### config.mk
export PLATFORM = asap7
export DESIGN_NAME = spi_txn_sched
export DESIGN_NICKNAME = d
export VERILOG_FILES = /design/src/rtl/spi_sched_pkg.sv /design/src/rtl/spi_tick_gen.sv /design/src/rtl/spi_txn_sched.sv
export SDC_FILE = /design/constraint.sdc
export NUM_CORES = 1
export LEC_CHECK = 0
export BUFFER_PORTS_ARGS = -buffer_cell BUFx4_ASAP7_75t_R
export CAP_MARGIN = 20
export CORE_MARGIN = 1
export CORE_UTILIZATION = 58
export CORNER = BC
export CTS_CLUSTER_DIAMETER = 25
export DETAILED_ROUTE_END_ITERATION = 16
export HOLD_SLACK_MARGIN = 8.0
export PLACE_DENSITY = 0.87
export SLEW_MARGIN = 20
export SYNTH_ARGS = -nofsm -noshare
export SYNTH_HDL_FRONTEND = slang
export SYNTH_HIERARCHICAL = 1
export SYNTH_MINIMUM_KEEP_SIZE = 0
export SYNTH_SLANG_ARGS = --single-unit
export TNS_END_PERCENT = 50
### constraint.sdc
# times in ps, capacitances in fF
create_clock -name clk_in -period 360 [get_ports clk_in]
set_clock_uncertainty 20 [all_clocks]
set_input_delay 0 -clock clk_in [delete_from_list [all_inputs] [get_ports clk_in]]
set_output_delay 0 -clock clk_in [all_outputs]
set_load 2 [all_outputs]
### src/rtl/spi_sched_pkg.sv
// Shared types and width helpers for the round-robin SPI transaction scheduler.
// Optional loopback build: define SPI_SCHED_LOOPBACK_EN (used in spi_txn_sched).
package spi_sched_pkg;

  typedef enum logic [1:0] {
    IDLE  = 2'd0,
    SETUP = 2'd1,
    SHIFT = 2'd2,
    HOLD  = 2'd3
  } state_t;

  // Width able to hold a count of 0..2*DATA_W SCLK edges.
  function automatic int bitcnt_w(input int data_w);
    return $clog2(2 * data_w + 1);
  endfunction

  function automatic int owner_w(input int num_req);
    return (num_req > 1) ? $clog2(num_req) : 1;
  endfunction

  function automatic int max3(input int a, input int b, input int c);
    int m;
    m = (a > b) ? a : b;
    return (m > c) ? m : c;
  endfunction

endpackage

### src/rtl/spi_tick_gen.sv
// Enable-pulse divider: one-cycle tick every DIV_RATIO clk_in cycles, held at
// zero while clr is high so the first tick lands DIV_RATIO cycles after release.
module spi_tick_gen #(
  parameter int DIV_RATIO = 2
) (
  input  logic clk_in,
  input  logic rst,
  input  logic clr,
  output logic tick
);

  localparam int CW = (DIV_RATIO > 1) ? $clog2(DIV_RATIO) : 1;
  localparam logic [CW-1:0] LAST = CW'(DIV_RATIO - 1);

  logic [CW-1:0] cnt_q;

  assign tick = !clr && (cnt_q == LAST);

  always_ff @(posedge clk_in or posedge rst) begin
    if (rst) begin
      cnt_q <= '0;
    end else if (clr || tick) begin
      cnt_q <= '0;
    end else begin
      cnt_q <= cnt_q + 1'b1;
    end
  end

endmodule

### src/rtl/spi_txn_sched.sv
// Round-robin arbiter plus SPI mode-0 sequencer sharing one link among NUM_REQ
// requesters. Define SPI_SCHED_LOOPBACK_EN to capture internal MOSI instead of MISO.
module spi_txn_sched
  import spi_sched_pkg::*;
#(
  parameter int NUM_REQ   = 2,
  parameter int DATA_W    = 16,
  parameter int DIV_RATIO = 2,
  parameter int CS_SETUP  = 2,
  parameter int CS_HOLD   = 2
) (
  input  logic                        clk_in,
  input  logic                        rst,
  input  logic [NUM_REQ-1:0]          req,
  input  logic [NUM_REQ*DATA_W-1:0]   req_wdata,
  output logic [NUM_REQ-1:0]          gnt,
  output logic [NUM_REQ-1:0]          done,
  output logic [DATA_W-1:0]           rdata,
  output logic                        busy,
  output logic                        spi_sclk,
  output logic                        spi_cs_n,
  output logic                        spi_mosi,
  input  logic                        spi_miso
);

  localparam int OWN_W = owner_w(NUM_REQ);
  localparam int CNT_W = max3(bitcnt_w(DATA_W), $clog2(CS_SETUP + 1), $clog2(CS_HOLD + 1));
  localparam logic [CNT_W-1:0] SETUP_LAST = CNT_W'(CS_SETUP - 1);
  localparam logic [CNT_W-1:0] SHIFT_LAST = CNT_W'(2 * DATA_W - 1);
  localparam logic [CNT_W-1:0] HOLD_LAST  = CNT_W'(CS_HOLD - 1);

  state_t              state_q, state_d;
  logic [OWN_W-1:0]    ptr_q, ptr_d, owner_q, owner_d;
  logic [CNT_W-1:0]    cnt_q, cnt_d;
  logic [DATA_W-1:0]   tx_q, tx_d, rx_q, rx_d, rdata_q, rdata_d;
  logic [NUM_REQ-1:0]  gnt_q, gnt_d, done_q, done_d;
  logic                busy_q, busy_d, sclk_q, sclk_d, cs_n_q, cs_n_d, mosi_q, mosi_d;

  logic                tick;
  logic                sample_bit;
  logic [OWN_W-1:0]    sel, ptr_nxt;
  logic                sel_vld;
  int                  idx;
  logic [DATA_W-1:0]   wdata_arr [NUM_REQ];

  for (genvar gi = 0; gi < NUM_REQ; gi++) begin : g_slice
    assign wdata_arr[gi] = req_wdata[gi*DATA_W +: DATA_W];
  end

`ifdef SPI_SCHED_LOOPBACK_EN
  logic unused_miso;
  assign unused_miso = spi_miso;
  assign sample_bit  = mosi_q;
`else
  assign sample_bit  = spi_miso;
`endif

  spi_tick_gen #(.DIV_RATIO(DIV_RATIO)) u_tick (
    .clk_in (clk_in),
    .rst    (rst),
    .clr    (state_q == IDLE),
    .tick   (tick)
  );

  // Descending scan so the requester closest at/after the pointer wins last.
  always_comb begin
    sel     = '0;
    sel_vld = 1'b0;
    idx     = 0;
    for (int k = NUM_REQ - 1; k >= 0; k--) begin
      idx = int'(ptr_q) + k;
      if (idx >= NUM_REQ) idx = idx - NUM_REQ;
      if (req[idx]) begin
        sel     = OWN_W'(idx);
        sel_vld = 1'b1;
      end
    end
    ptr_nxt = (int'(sel) == NUM_REQ - 1) ? '0 : OWN_W'(int'(sel) + 1);
  end

  always_comb begin
    state_d = state_q;
    ptr_d   = ptr_q;
    owner_d = owner_q;
    cnt_d   = cnt_q;
    tx_d    = tx_q;
    rx_d    = rx_q;
    rdata_d = rdata_q;
    gnt_d   = '0;
    done_d  = '0;
    busy_d  = busy_q;
    sclk_d  = sclk_q;
    mosi_d  = mosi_q;
    // Delayed one cycle from the state so cs_n falls the cycle after gnt.
    cs_n_d  = (state_q == IDLE);

    unique case (state_q)
      IDLE: begin
        sclk_d = 1'b0;
        mosi_d = 1'b0;
        cnt_d  = '0;
        if (sel_vld) begin
          gnt_d[sel] = 1'b1;
          owner_d    = sel;
          tx_d       = wdata_arr[sel];
          rx_d       = '0;
          mosi_d     = wdata_arr[sel][DATA_W-1];
          busy_d     = 1'b1;
          ptr_d      = ptr_nxt;
          state_d    = SETUP;
        end
      end
      SETUP: begin
        if (tick) begin
          if (cnt_q == SETUP_LAST) begin
            cnt_d   = '0;
            state_d = SHIFT;
          end else begin
            cnt_d = cnt_q + 1'b1;
          end
        end
      end
      SHIFT: begin
        if (tick) begin
          sclk_d = ~sclk_q;
          if (!sclk_q) begin
            rx_d = {rx_q[DATA_W-2:0], sample_bit};
          end else begin
            tx_d   = {tx_q[DATA_W-2:0], 1'b0};
            mosi_d = tx_q[DATA_W-2];
          end
          if (cnt_q == SHIFT_LAST) begin
            cnt_d   = '0;
            state_d = HOLD;
          end else begin
            cnt_d = cnt_q + 1'b1;
          end
        end
      end
      HOLD: begin
        if (tick) begin
          if (cnt_q == HOLD_LAST) begin
            cnt_d          = '0;
            rdata_d        = rx_q;
            done_d[owner_q] = 1'b1;
            busy_d         = 1'b0;
            mosi_d         = 1'b0;
            state_d        = IDLE;
          end else begin
            cnt_d = cnt_q + 1'b1;
          end
        end
      end
      default: state_d = IDLE;
    endcase
  end

  always_ff @(posedge clk_in or posedge rst) begin
    if (rst) begin
      state_q <= IDLE;
      ptr_q   <= '0;
      owner_q <= '0;
      cnt_q   <= '0;
      tx_q    <= '0;
      rx_q    <= '0;
      rdata_q <= '0;
      gnt_q   <= '0;
      done_q  <= '0;
      busy_q  <= 1'b0;
      sclk_q  <= 1'b0;
      cs_n_q  <= 1'b1;
      mosi_q  <= 1'b0;
    end else begin
      state_q <= state_d;
      ptr_q   <= ptr_d;
      owner_q <= owner_d;
      cnt_q   <= cnt_d;
      tx_q    <= tx_d;
      rx_q    <= rx_d;
      rdata_q <= rdata_d;
      gnt_q   <= gnt_d;
      done_q  <= done_d;
      busy_q  <= busy_d;
      sclk_q  <= sclk_d;
      cs_n_q  <= cs_n_d;
      mosi_q  <= mosi_d;
    end
  end

  assign gnt      = gnt_q;
  assign done     = done_q;
  assign rdata    = rdata_q;
  assign busy     = busy_q;
  assign spi_sclk = sclk_q;
  assign spi_cs_n = cs_n_q;
  assign spi_mosi = mosi_q;

endmodule

### asap7_excerpts/config.mk
# Excerpt of asap7/config.mk
# The design's config.mk overrides what is set with ?=.
export DONT_USE_CELLS          = *x1p*_ASAP7* *xp*_ASAP7*
export DONT_USE_CELLS          += SDF* ICG*
export PLACE_DENSITY ?= 0.60
export MIN_ROUTING_LAYER       ?= M2
export MIN_CLK_ROUTING_LAYER   ?= M4
export MAX_ROUTING_LAYER       ?= M7
### asap7_excerpts/tech.lef
# Excerpt of asap7/lef/asap7_tech_1x_201209.lef
LAYER M1
  TYPE ROUTING ;
  DIRECTION VERTICAL ;
  PITCH 0.036 ;
  WIDTH 0.018 ;
END M1
LAYER M2
  TYPE ROUTING ;
  DIRECTION HORIZONTAL ;
  WIDTH 0.018 ;
  PITCH 0.045 0.036 ;
END M2
LAYER M3
  TYPE ROUTING ;
  DIRECTION VERTICAL ;
  PITCH 0.036 ;
  WIDTH 0.018 ;
END M3
LAYER M4
  TYPE ROUTING ;
  DIRECTION HORIZONTAL ;
  PITCH 0.048 ;
  WIDTH 0.024 ;
END M4
LAYER M5
  TYPE ROUTING ;
  DIRECTION VERTICAL ;
  PITCH 0.048 ;
  WIDTH 0.024 ;
END M5
LAYER M6
  TYPE ROUTING ;
  DIRECTION HORIZONTAL ;
  PITCH 0.064 ;
  WIDTH 0.032 ;
END M6
LAYER M7
  TYPE ROUTING ;
  DIRECTION VERTICAL ;
  PITCH 0.064 ;
  WIDTH 0.032 ;
  TYPE ROUTING ;
  DIRECTION VERTICAL ;
END M7
# Excerpt of asap7/lef/asap7sc7p5t_28_R_1x_220121a.lef
SITE asap7sc7p5t
  CLASS CORE ;
  SIZE 0.054 BY 0.270 ;
END asap7sc7p5t
### asap7_excerpts/setRC.tcl
# Excerpt of asap7/setRC.tcl
# kohm/um and fF/um, for estimates until the routed wires are extracted.
set_layer_rc -layer M2 -resistance 4.62311E-02 -capacitance 1.84542E-01
set_layer_rc -layer M3 -resistance 3.63251E-02 -capacitance 1.53955E-01
set_layer_rc -layer M4 -resistance 2.03083E-02 -capacitance 1.89434E-01
set_layer_rc -layer M5 -resistance 1.93005E-02 -capacitance 1.71593E-01
set_layer_rc -layer M6 -resistance 1.18619E-02 -capacitance 1.76146E-01
set_layer_rc -layer M7 -resistance 1.25311E-02 -capacitance 1.47030E-01
set_wire_rc -signal -resistance 3.23151E-02 -capacitance 1.73323E-01
set_wire_rc -clock -resistance 5.13971E-02 -capacitance 1.44549E-01
### asap7_excerpts/cells.lib
/* An excerpt, not the whole library; the values are those that the flow read. It holds, for a
   selection of cell families, the type with the most total area after synthesis of run 1. It also
   covers part of the worst setup path after synthesis of run 1. Delay tables are given for some
   arcs of that path. All files have the units and conditions of the first. Everything else is left
   out. */
/* asap7/lib/NLDM/asap7sc7p5t_AO_RVT_FF_nldm_211120.lib.gz */
library (asap7sc7p5t_AO_RVT_FF_nldm_211120) {
  delay_model : table_lookup;
  capacitive_load_unit (1,ff);
  leakage_power_unit : "1pW";
  time_unit : "1ps";
  voltage_unit : "1V";
  input_threshold_pct_fall : 50;
  input_threshold_pct_rise : 50;
  nom_temperature : 0;
  nom_voltage : 0.77;
  output_threshold_pct_fall : 50;
  output_threshold_pct_rise : 50;
  slew_lower_threshold_pct_fall : 10;
  slew_lower_threshold_pct_rise : 10;
  slew_upper_threshold_pct_fall : 90;
  slew_upper_threshold_pct_rise : 90;
  operating_conditions (PVT_0P77V_0C) {
    process : 1;
    temperature : 0;
    voltage : 0.77;
  }
  cell (AOI21x1_ASAP7_75t_R) {
    area : 0.11664;
    leakage_power () {
      value : 80.7926;
    }
    pin (Y) {
      direction : output;
      function : "(!A1 * !B) + (!A2 * !B)";
      max_capacitance : 23.04;
    }
    pin (A1) {
      direction : input;
      capacitance : 1.23979;
    }
    pin (A2) {
      direction : input;
      capacitance : 1.08977;
    }
    pin (B) {
      direction : input;
      capacitance : 1.24162;
    }
  }
}
/* asap7/lib/NLDM/asap7sc7p5t_INVBUF_RVT_FF_nldm_220122.lib.gz */
library (asap7sc7p5t_INVBUF_RVT_FF_nldm_211120) {
  cell (INVx1_ASAP7_75t_R) {
    area : 0.04374;
    leakage_power () {
      value : 32.6162;
    }
    pin (Y) {
      direction : output;
      function : "!A";
      max_capacitance : 46.08;
    }
    pin (A) {
      direction : input;
      capacitance : 0.683716;
    }
  }
}
/* asap7/lib/NLDM/asap7sc7p5t_OA_RVT_FF_nldm_211120.lib.gz */
library (asap7sc7p5t_OA_RVT_FF_nldm_211120) {
  cell (OAI21x1_ASAP7_75t_R) {
    area : 0.11664;
    leakage_power () {
      value : 91.5746;
    }
    pin (Y) {
      direction : output;
      function : "(!A1 * !A2) + (!B)";
      max_capacitance : 46.08;
    }
    pin (A1) {
      direction : input;
      capacitance : 1.23921;
    }
    pin (A2) {
      direction : input;
      capacitance : 1.07892;
    }
    pin (B) {
      direction : input;
      capacitance : 1.37889;
    }
  }
}
/* asap7/lib/NLDM/asap7sc7p5t_SIMPLE_RVT_FF_nldm_211120.lib.gz */
library (asap7sc7p5t_SIMPLE_RVT_FF_nldm_250407) {
  lu_table_template (delay_template_7x7) {
    variable_1 : input_net_transition;
    variable_2 : total_output_net_capacitance;
  }
  cell (AND2x2_ASAP7_75t_R) {
    area : 0.08748;
    pin (Y) {
      direction : output;
      function : "(A * B)";
      max_capacitance : 92.16;
      timing () {
        related_pin : "B";
        timing_sense : positive_unate;
        timing_type : combinational;
        cell_fall (delay_template_7x7) {
          index_1 ("5, 10, 20, 40, 80, 160, 320");
          index_2 ("1.44, 2.88, 5.76, 11.52, 23.04, 46.08, 92.16");
          values ( \
            "13.9294, 16.1726, 19.993, 26.9498, 40.448, 67.2566, 120.767", \
            "15.5715, 17.8149, 21.6388, 28.6146, 42.1023, 68.8939, 122.448", \
            "18.7696, 20.9977, 24.8384, 31.8057, 45.2973, 72.1149, 125.675", \
            "23.5796, 25.9486, 29.8863, 36.932, 50.426, 77.243, 130.764", \
            "30.38, 32.9329, 37.0757, 44.2087, 57.7727, 84.57, 138.107", \
            "40.1348, 43.0062, 47.404, 54.7516, 68.3536, 95.1079, 148.678", \
            "54.5025, 57.6843, 62.6229, 70.5026, 84.3015, 110.899, 164.382" \
          );
        }
      }
    }
    pin (A) {
      direction : input;
      capacitance : 0.565527;
    }
    pin (B) {
      direction : input;
      capacitance : 0.577011;
    }
  }
  cell (OR5x1_ASAP7_75t_R) {
    area : 0.11664;
    pin (Y) {
      direction : output;
      function : "(A) + (B) + (C) + (D) + (E)";
      max_capacitance : 46.08;
      timing () {
        related_pin : "D";
        timing_sense : positive_unate;
        timing_type : combinational;
        cell_fall (delay_template_7x7) {
          index_1 ("5, 10, 20, 40, 80, 160, 320");
          index_2 ("0.72, 1.44, 2.88, 5.76, 11.52, 23.04, 46.08");
          values ( \
            "31.0154, 34.1902, 39.3472, 47.8413, 62.5728, 89.858, 143.277", \
            "31.9488, 35.1254, 40.2692, 48.7728, 63.4906, 90.7866, 144.206", \
            "33.6021, 36.7786, 41.9195, 50.4247, 65.15, 92.4509, 145.871", \
            "36.3921, 39.5975, 44.7668, 53.2798, 68.0244, 95.3381, 148.739", \
            "40.2084, 43.5131, 48.8743, 57.6098, 72.5667, 99.9795, 153.383", \
            "46.3699, 49.8347, 55.3851, 64.3203, 79.5006, 107.21, 160.851", \
            "57.3596, 61.1592, 67.1435, 76.5934, 92.1576, 120.086, 173.673" \
          );
        }
      }
    }
    pin (A) {
      direction : input;
      capacitance : 0.56734;
    }
    pin (B) {
      direction : input;
      capacitance : 0.522478;
    }
    pin (C) {
      direction : input;
      capacitance : 0.520474;
    }
    pin (D) {
      direction : input;
      capacitance : 0.52088;
    }
    pin (E) {
      direction : input;
      capacitance : 0.561649;
    }
  }
}
/* asap7/lib/NLDM/asap7sc7p5t_SEQ_RVT_FF_nldm_220123.lib */
library (asap7sc7p5t_SEQ_RVT_FF_nldm_220123) {
  cell (DFFASRHQNx1_ASAP7_75t_R) {
    area : 0.37908;
    leakage_power () {
      value : 190.671;
    }
    pin (QN) {
      direction : output;
      function : "IQN";
      max_capacitance : 46.08;
    }
    pin (CLK) {
      direction : input;
      capacitance : 0.503152;
    }
    pin (D) {
      direction : input;
      capacitance : 0.623429;
    }
    pin (RESETN) {
      direction : input;
      capacitance : 0.802909;
    }
    pin (SETN) {
      direction : input;
      capacitance : 1.16446;
    }
    ff (IQN,IQNN) {
      clear : "!SETN";
      clocked_on : "CLK";
      next_state : "!D";
      preset : "!RESETN";
    }
  }
}
== Use of the excerpt's cells after synthesis of run 1 ==
{| class="wikitable"
|+ Instances and area
! library cell !! count !! area (µm²)
|-
| DFFASRHQNx1 || 66 || 25.019
|-
| AOI21x1 || 20 || 2.333
|-
| INVx1 || 51 || 2.231
|-
| OAI21x1 || 18 || 2.100
|-
| AND2x2 || 19 || 1.662
|-
| OR5x1 || 2 || 0.233
|-
| other types (26) || 175 || 18.619
|-
| total || 351 || 52.196
|}

== Worst setup path after synthesis of run 1, arc by arc ==
Ideal clock, no wire load.

* Path type: register to register
* Launch clock arrival: 0.0 ps

{| class="wikitable"
|+ Arcs
! library cell !! arc !! edges !! slew at the input (ps) !! output load (fF) !! arc delay (ps) !! output arrival (ps)
|-
| DFFASRHQNx1 || CLK to QN || rise to fall || 0.0 || 4.30 || 50.0 || 50.0
|-
| BUFx2 || A to Y || fall to fall || 33.6 || 6.27 || 28.2 || 78.2
|-
| AND2x2 || A to Y || fall to fall || 19.1 || 7.36 || 27.6 || 105.8
|-
| NOR2x1 || B to Y || fall to rise || 21.4 || 0.69 || 9.2 || 114.9
|-
| BUFx3 || A to Y || rise to rise || 11.9 || 8.10 || 20.3 || 135.3
|-
| NAND2x1 || B to Y || rise to fall || 19.3 || 1.75 || 10.6 || 145.9
|-
| OR5x1 || D to Y || fall to fall || 13.9 || 0.69 || 32.5 || 178.4
|-
| BUFx3 || A to Y || fall to fall || 11.4 || 6.52 || 19.2 || 197.5
|-
| BUFx6f || A to Y || fall to fall || 14.0 || 6.73 || 16.7 || 214.2
|-
| AND2x2 || B to Y || fall to fall || 9.3 || 1.24 || 15.0 || 229.3
|-
| AOI21x1 || B to Y || fall to rise || 7.0 || 0.62 || 7.9 || 237.1
|}

* Arrival: 237.1 ps
* Required time: 324.9 ps
* Slack: 87.8 ps

==> results of run 1 <==
## flip-flops by register name, summed over array words and instances (netlist names), 2 cells and up
register and count:
rx_q 16, gnt 2, cnt_q 6, rdata 16
tx_q 15, done 2, state_q 2
## final timing paths
| path | start | endpoint | slack [ps] |
|---|---|---|---|
| min in group asynchronous | rst | tx_q[1] | 16 |
| max | state_q[1] | tx_q[1] | 60 |
| max reg2reg | state_q[1] | tx_q[1] | 60 |
| min reg2reg | owner_q | done[1] | 18 |
| min | req[0] | tx_q[0] | 10 |
| max in group asynchronous | rst | rdata[12] | 220 |
## per-layer routing
metal  up-vias  share of wire  GRT usage
M1        1565              -          -
M2        2297           0.30     0.2448
M3         435           0.50     0.2252
M4          64           0.14    0.03306
M5           0          0.054    0.03887
M6           0              0          0
M7           -              0          0
## what timing repair did
item                       4_1_cts  5_1_grt
hold buffers                    85        0
resized for setup                0        0
hold endpoints to repair        63        0
setup endpoints to repair        0        0
## power breakdown
| part | internal, mW | leakage, nW | switching [mW] |
|---|---|---|---|
| Combinational | 0.0289 | 30.0 | 0.0251 |
| Sequential | 0.176 | 7.14 | 0.00320 |
| Clock | 0.0939 | 1.24 | 0.101 |
| Total | 0.299 | 38.4 | 0.129 |
## cells in the mapped netlist, drive strengths merged
| master | count |
|---|---|
| OR2 | 3 |
| BUF | 30 |
| AOI21 | 20 |
| AO21 | 7 |
| OAI21 | 18 |
| AO221 | 15 |
| OR3 | 18 |
| AND3 | 6 |
| OR5 | 2 |
| OA211 | 16 |
| TIEHI | 2 |
| NAND3 | 1 |
| DFFASRHQN | 66 |
| XNOR2 | 2 |
| AO32 | 4 |
| NOR2 | 6 |
| OA31 | 1 |
| AND5 | 1 |
| AND2 | 21 |
| OR4 | 18 |
| XOR2 | 1 |
| AO22 | 14 |
| AND4 | 16 |
| AOI22 | 1 |
| INV | 52 |
| OA21 | 1 |
| NAND2 | 9 |
## worst min-delay path, stage by stage
cell and delay [ps]:
BUFx2 11, BUFx4 18, BUFx2 13, OR2x2 18, AO32x1 17, BUFx2 13
## area by class of cell
cell class                 instances  area, um2
clock buffer                      13      1.414
fill                             368      18.02
sequential                        66      25.02
inverter                          52      2.304
tap                               68      1.983
multi-input combinational        201      22.13
timing repair buffer             150      12.76
tie                               66      2.887
clock inverter                     3     0.2333
## per-stage QoR
stage | std cells | worst slack, ps | total power [mW]
after floorplan | 415 | 87.76 | 0.2091
after global placement | 518 | 90.40 | 0.2246
after detailed placement | 518 | 85.73 | 0.2251
after CTS | 619 | 69.71 | 0.4252
after global routing | 619 | 51.22 | 0.4375
final | 619 | 59.51 | 0.4283
## kinds of logic (layout without fill, tap and decap cells)
logic type / Yosys count / in the layout / synth area share
XOR/XNOR: 3 / 3 / 0.009218
other: 2 / 66 / 0.001676
AO/OA/AOI/OAI: 97 / 97 / 0.2274
AND/OR/NAND/NOR: 101 / 101 / 0.1874
buffers and inverters: 82 / 218 / 0.09497
flip-flops: 66 / 66 / 0.4793
## layout by cell type, fill, tap and decap left out, drive strengths merged
cell type / count
BUF: 163
DFFASRHQN: 66
TIEHI: 66
INV: 55
AND2: 21
AOI21: 20
OR3: 18
OR4: 18
OAI21: 18
AND4: 16
OA211: 16
AO221: 15
AO22: 14
NAND2: 9
AO21: 7
AND3: 6
NOR2: 6
AO32: 4
OR2: 3
OR5: 2
XNOR2: 2
AND5: 1
AOI22: 1
OA21: 1
OA31: 1
NAND3: 1
XOR2: 1
==> flow_summary.json, run 1 <==
{
  "via_per_inst": 7.045,
  "worstPathMaxFanout": 17,
  "drt_pass1_iterations": 4,
  "grt_max_degree": 42,
  "dieArea_um2": 131.9,
  "timing.critical_path.buf_inv": 1,
  "hp-class": "in2reg",
  "synth_area_leader_cell": "DFFASRHQNx1",
  "areaGrowthSynthToFinish_pct": 31.68,
  "final_max_slew_viol_count": 0,
  "worstSetupPathType": "reg2reg",
  "remaining_drc_errors": 0,
  "cts.htree.levels": 3,
  "ctsLongestPathBuffers": 2,
  "crit_required_ps": 373,
  "start_util": 0.6017,
  "vdd_drop_max_mv": 2.730,
  "worstPathArrival_ps": 314,
  "syn_area_um2": 52.20,
  "detail_route.wl_per_cell_um": 1.890,
  "drtIter0Drc": 165,
  "fp.dieW_um": 11.49,
  "wl_m3_um": 589,
  "clock-sinks": 66,
  "ios": 61,
  "finalSetupViolCount": 0,
  "worst-path-stages": 6,
  "post-route-period-util": 0.8347,
  "finalHoldViolCount": 0,
  "fmax_mhz": 3328,
  "syn_inst": 351,
  "cts_tree": "built",
  "core_area_um2": 86.75,
  "grt_pass1_vias": 4036,
  "synth_cell_types": 32,
  "reg2reg_depth": 6,
  "wl_m4_um": 165,
  "cp-start-kind": "flop",
  "yosysWarnings": 33,
  "nets": 583,
  "cts-root-buf": "BUFx2",
  "critical_path.top_delay_family": "simple AND/OR/NAND/NOR gates",
  "numCtsBuffers": 9,
  "rsz0062_at_grt": "no",
  "final.setup.tns_ps": 0,
  "powerDensity_nw_per_um2": 6232,
  "grt_pass1_wl_um": 1929,
  "synth-seq-cells": 66,
  "overflow": 0,
  "dp_hpwl_um": 689.4,
  "synth_top_area_frac": 0.4793,
  "insertion_delay_ps": 46,
  "min_period_ps": 300.5,
  "rows": 34,
  "port_buffers": 60,
  "gp_congestion": 0.5625,
  "ant_nets": 0,
  "path_cells": "AND2x2 -> NOR2x1 -> AO21x1 -> NAND3x1 -> AO22x1 -> BUFx2",
  "finalInstanceArea_um2": 68.73,
  "track_usage": 0.1106,
  "wl_m2_um": 352,
  "cts_setup_buffers": 0,
  "outcome": "finished, final reports clean",
  "cap_viol_max_count": 0,
  "holdWs_ps": 9.838,
  "antenna_cells": 0,
  "wirelength_um": 1170,
  "clk_pin_slew_ps": 26,
  "synth_seq_area_share": 0.4793,
  "cpPeakStageDelay_ps": 57,
  "tightest_slew_ps": 131.9,
  "dr_total_vias": 4361,
  "syn_avg_cell_area_um2": 0.1487,
  "place_area_um2": 60.89,
  "slowest_stage": "NAND3x1",
  "cp-end-kind": "flop",
  "slew_headroom": 0.5878,
  "finalCoreUtilization": 0.7923,
  "layout-drive-gt1-share": 0.3884,
  "power_leakage_nw": 38.36,
  "min_path_cells": 6,
  "die_h_um": 11.49,
  "netlist_top_cells_area": "DFFASRHQNx1, AOI21x1, INVx1, AO221x1, OAI21x1"
}
Power figures use the tool's default switching activity.
==> inputs of run 2 (changes only) <==
ABC_AREA = 1   (was unset)
CORE_UTILIZATION = 53   (was 58)
PLACE_DENSITY = 0.84   (was 0.87)
clock period = 273 ps   (was 360 ps; I/O delays follow)
==> run 2 against run 1 <==
Net effect: final area increased by 13%; largest power group is now combinational logic; sequential share of layout area decreased by 4.1 points; area after synthesis increased by 7.9%; largest cell class is now multi-input combinational cells; sequential power increased to 2.5 times the previous value; cell count increased by 23%; highest routed layer unchanged; worst hold slack got worse by 0.26 ps; count of clock-buffer cells in the layout unchanged.
==> flow_summary.json, run 2 <==
{
  "fp.dieW_um": 12.31,
  "crit_required_ps": 287,
  "drt_pass1_iterations": 4,
  "layout_commonest_cell": "BUFx2",
  "areaGrowthSynthToFinish_pct": 37.43,
  "antenna_cells": 0,
  "cp-end-kind": "flop",
  "clock-sinks": 66,
  "fmax_mhz": 3834,
  "hp-class": "in2reg",
  "die_h_um": 12.31,
  "grt_pass1_wl_um": 2024,
  "syn_inst": 428,
  "post-route-period-util": 0.9553,
  "power_leakage_nw": 40.14,
  "cpPeakStageDelay_ps": 47,
  "layout-drive-gt1-share": 0.3687,
  "cp-start-kind": "flop",
  "synthArstFlopShare": 1.000,
  "grt_pass1_vias": 4434,
  "vdd_drop_max_mv": 7.380,
  "synth_area_leader_cell": "DFFASRHQNx1",
  "track_usage": 0.1041,
  "dr_total_vias": 4485,
  "overflow": 0,
  "worstSetupPathType": "reg2reg",
  "ant_nets": 0,
  "slowest_stage": "DFFASRHQNx1",
  "nets": 722,
  "outcome": "finished, final reports clean",
  "total_power_mw": 1.771,
  "cts-root-buf": "BUFx2",
  "cp_common_cell": "BUFx2",
  "detail_route.wl_per_cell_um": 1.664,
  "final_cell_mix": "BUFx2, NOR2x1, DFFASRHQNx1, TIEHIx1, NAND2x1",
  "finalHoldViolCount": 0,
  "wirelength_um": 1270,
  "worst_slack_ps": 12.21,
  "insertion_delay_ps": 46,
  "numCtsBuffers": 9,
  "final_max_slew_viol_count": 0,
  "port_buffers": 60,
  "synth_seq_area_share": 0.4442,
  "synth_common_cells": "NOR2x1, DFFASRHQNx1, NAND2x1",
  "synth_cell_types": 28,
  "dieArea_um2": 151.5,
  "drtIter0Drc": 117,
  "start_util": 0.5495,
  "worstPathArrival_ps": 275,
  "cts.htree.levels": 3,
  "final.setup.tns_ps": 0,
  "rsz0062_at_grt": "no",
  "post-place-ws_ps": 27.58,
  "ios": 61,
  "synth-seq-cells": 66,
  "powerDensity_nw_per_um2": 22870,
  "worstPathMaxFanout": 22,
  "slew_headroom": 0.5518,
  "synthFlopType": "DFFASRHQNx1",
  "ctsLongestPathBuffers": 2,
  "tightest_slew_ps": 143.4,
  "finalCoreUtilization": 0.7552,
  "finalSetupViolCount": 0,
  "syn_area_um2": 56.32,
  "cts_tree": "built",
  "gp_congestion": 0.5367,
  "path_cells": "BUFx5 -> INVx4 -> NOR2x2 -> BUFx3 -> AOI21x1 -> BUFx2 -> OAI21x1 -> BUFx2 -> NAND2x1 -> BUFx2",
  "via_per_inst": 5.878,
  "yosysWarnings": 33,
  "cap_viol_max_count": 0,
  "yosysMostFrequentCell": "NOR2x1",
  "netlist_top_cells_area": "DFFASRHQNx1, NOR2x1, NAND2x1, AO21x1, OAI21x1",
  "min_period_ps": 260.8,
  "clk_pin_slew_ps": 23,
  "core_area_um2": 102.5,
  "rows": 37,
  "synth_top_area_frac": 0.4442,
  "grt_max_degree": 36,
  "remaining_drc_errors": 0,
  "syn_avg_cell_area_um2": 0.1316,
  "dp_hpwl_um": 723
}
-- run 2: changes by cell type in the layout (fill, tap and decap cells not counted), sizes merged, moves of 15 or more --
| cell | before | now |
|---|---|---|
| AO221 | 15 | 0 |
| AO21 | 7 | 38 |
| OR4 | 18 | 0 |
| NAND2 | 9 | 66 |
| AND4 | 16 | 0 |
| OA211 | 16 | 0 |
| BUF | 163 | 217 |
| NOR2 | 6 | 76 |
| AND2 | 21 | 2 |
| OR3 | 18 | 0 |
| AND3 | 6 | 21 |
-- run 2: what timing repair did --
action                                 CTS  global route
setup endpoints to repair                0             9
gates resized for setup                  0             2
hold buffers                           126             6
setup buffers                            0             4
endpoints found under the hold margin   55             6
-- run 2: layout make-up --
class | count | area, um2
clock inverter | 2 | 0.1458
multi-input combinational | 273 | 26.19
clock buffer | 13 | 1.108
fill | 488 | 25.09
inverter | 65 | 2.960
tap | 74 | 2.158
timing repair buffer | 204 | 16.94
tie | 66 | 2.887
sequential | 66 | 25.02
-- run 2: cells by family (layout without fill, tap and decap cells) --
| family | count (synthesis) | in the layout | synth area share |
|---|---|---|---|
| buffers and inverters | 87 | 284 | 0.08931 |
| and+or+nand+nor | 182 | 182 | 0.2941 |
| AOI/OAI and AO/OA | 88 | 88 | 0.1623 |
| DFF | 66 | 66 | 0.4442 |
| xor gates and xnor gates | 3 | 3 | 0.008543 |
| other | 2 | 66 | 0.001553 |
-- run 2: path summary, 6_finish.rpt --
check	end	cells after the start	slack (ps)	startpoint
worst max-delay path	tx_q[13]	10	12	state_q[0]
worst min-delay path	rx_q[0]	7	10	spi_miso
worst max register to register	tx_q[13]	10	12	state_q[0]
worst min register to register	busy	1	21	busy
max in group asynchronous	rdata[3]	8	131	rst
min in group asynchronous	tx_q[13]	7	18	rst
-- run 2: critical path: cells and delay by family (launching register included) --
| kind | cells | cell delay (ps) |
|---|---|---|
| compound gates | 2 | 24 |
| buf+inv | 6 | 126 |
| flops | 1 | 47 |
| simple gates | 2 | 21 |
-- run 2: metrics by stage --
step / cell area, um2 / cells / hold WS, ps
finish: 77.41 / 763 / 9.573
global route: 77.41 / 763 / 8.229
CTS: 76.59 / 753 / 2.044
detailed placement: 66.15 / 612 / -15.55
global placement: 66.15 / 612 / -15.47
floorplan: 59.12 / 492 / -34.10
-- run 2: layer usage --
metal	vias to the layer above	share of wire	GRT usage	wire length [um]
M7	-	0	0	0
M6	0	0	0	0
M5	0	0.050	0.04755	63
M4	64	0.084	0.02845	107
M3	270	0.56	0.2320	706
M2	2393	0.31	0.1988	392
M1	1758	-	-	-
-- run 2: power by group --
part | switching (mW) | internal [mW] | total [mW]
combinational | 0.630 | 0.474 | 1.10
clock | 0.128 | 0.0861 | 0.215
sequential | 0.0667 | 0.385 | 0.452
==> inputs of run 3 (changes only) <==
CORE_UTILIZATION = 25   (was 53)
PLACE_DENSITY = 0.5   (was 0.84)
==> run 3 against run 2 <==
Net effect: total power increased by 2.4%; first-iteration DRC count increased by 4.3%; sequential share of layout area decreased by 0.77 points; die area increased by 91%; wire length decreased by 13%; global-route usage decreased by 5.4 points; clock power increased by 21%; flip-flop and latch count unchanged; utilization decreased by 40 points; final area increased by 2.4%; sequential power about the same; critical path depth decreased by 1; critical endpoint is now tx_q[0]; largest power group unchanged.
==> flow_summary.json, run 3 (synthesis results as in run 2) <==
{
  "drtIter0Drc": 122,
  "holdWs_ps": 10.39,
  "min_period_ps": 255.6,
  "core_area_um2": 222.1,
  "finalInstanceArea_um2": 79.30,
  "port_buffers": 60,
  "ctsLongestPathBuffers": 2,
  "power_leakage_nw": 40.98,
  "nets": 726,
  "hp-class": "in2reg",
  "clock-sinks": 66,
  "clk_pin_slew_ps": 17,
  "holdPathEnd": "state_q[0]",
  "start_util": 0.2536,
  "vdd_drop_max_mv": 6.987,
  "worstPathMaxFanout": 17,
  "crit_required_ps": 298,
  "dieArea_um2": 289.3,
  "grt_pass1_vias": 4290,
  "detail_route.wl_per_cell_um": 1.373,
  "slew_headroom": 0.5408,
  "layout_commonest_cell": "BUFx2",
  "min_path_cells": 8,
  "tightest_slew_ps": 146.9,
  "cp-end-kind": "flop",
  "areaGrowthSynthToFinish_pct": 40.80,
  "grt_max_degree": 42,
  "r2r-end": "tx_q[0]",
  "cts-root-buf": "BUFx4",
  "cap_viol_max_count": 0,
  "final_max_slew_viol_count": 0,
  "rr_startpoint": "ptr_q",
  "post-route-period-util": 0.9361,
  "via_per_inst": 5.254,
  "nFillCells": 1090,
  "wirelength_um": 1104,
  "gp_congestion": 0.5382,
  "finalSetupViolCount": 0,
  "cp-start-kind": "flop",
  "final.setup.tns_ps": 0,
  "fp.dieW_um": 17.01,
  "die_h_um": 17.01,
  "ios": 61,
  "place_area_um2": 67.58,
  "grt_pass1_wl_um": 1902,
  "layout-drive-gt1-share": 0.3732,
  "worstSetupPathType": "reg2reg",
  "finalHoldViolCount": 0,
  "dr_total_vias": 4224,
  "overflow": 0,
  "final_cell_mix": "BUFx2, NOR2x1, BUFx4",
  "insertion_delay_ps": 47,
  "ant_nets": 0,
  "reg2reg_depth": 9,
  "outcome": "finished, final reports clean",
  "worstHoldStart": "req[0]",
  "dp_hpwl_um": 788.4,
  "rows": 55,
  "fmax_mhz": 3913,
  "drt_pass1_iterations": 3,
  "rsz0062_at_grt": "no",
  "track_usage": 0.05053,
  "antenna_cells": 0,
  "worstPathArrival_ps": 280,
  "r2r_slack_ps": 17,
  "cts_tree": "built",
  "cts.htree.levels": 3,
  "remaining_drc_errors": 0,
  "powerDensity_nw_per_um2": 22860,
  "numCtsBuffers": 9
}
-- run 3: cell types whose count changed in the layout (fill, tap and decap cells not counted), sizes merged --
cell and change:
BUF +4, INV +1
-- run 3: power by group --
part	internal (mW)	leakage (nW)	switching (mW)
clock network	0.124	1.24	0.136
logic	0.494	32.8	0.609
registers	0.386	6.94	0.0629
-- run 3: stage by stage --
| step | setup slack [ps] | util | instances | total power [mW] |
|---|---|---|---|---|
| floorplan | 46.08 | - | 492 | 1.253 |
| global placement | 29.85 | 0.3042 | 651 | 1.342 |
| detailed placement | 26.09 | 0.3042 | 651 | 1.348 |
| CTS | 6.047 | 0.3549 | 799 | 1.793 |
| global route | 10.03 | 0.3570 | 804 | 1.894 |
| finish | 17.44 | 0.3570 | 804 | 1.813 |
-- run 3: worst max-delay path by stage --
stage,end,cells after the start,start
CTS,tx_q[10],11,state_q[0]
floorplan,tx_q[12],9,state_q[1]
global route,tx_q[0],9,ptr_q
detailed placement,tx_q[7],9,state_q[0]
finish,tx_q[0],9,ptr_q
global placement,tx_q[7],9,state_q[0]
-- run 3: layout make-up --
type	instances	area, um2	share of cell area
sequential	66	25.02	0.3155
timing repair buffer	208	17.41	0.2195
tap	110	3.208	0.04045
clock buffer	13	1.371	0.01728
inverter	65	2.960	0.03732
multi-input combinational	273	26.19	0.3302
tie	66	2.887	0.03640
clock inverter	3	0.2624	0.003309
-- run 3: per-layer routing --
layer  vias to the layer above  track usage  routed length (um)
M1                        1767            -                   -
M3                         149       0.1059                 564
M2                        2271       0.1049                 436
M7                           -            0                   0
M4                          37      0.02049                  69
M6                           0            0                   0
M5                           0      0.01510                  34
-- run 3: what timing repair did --
action,4_1_cts,5_1_grt
hold endpoints to repair,65,0
gates resized for setup,0,1
setup buffers,0,5
hold buffers,132,0
setup endpoints to repair,0,8
-- run 3: critical path: stages, from the launching register on --
cell         delay (ps)
DFFASRHQNx1          45
AO21x1               65
AND2x2               36
BUFx2                14
AOI21x1               8
BUFx2                15
BUFx2                12
BUFx2                13
OAI22x1               8
BUFx2                15
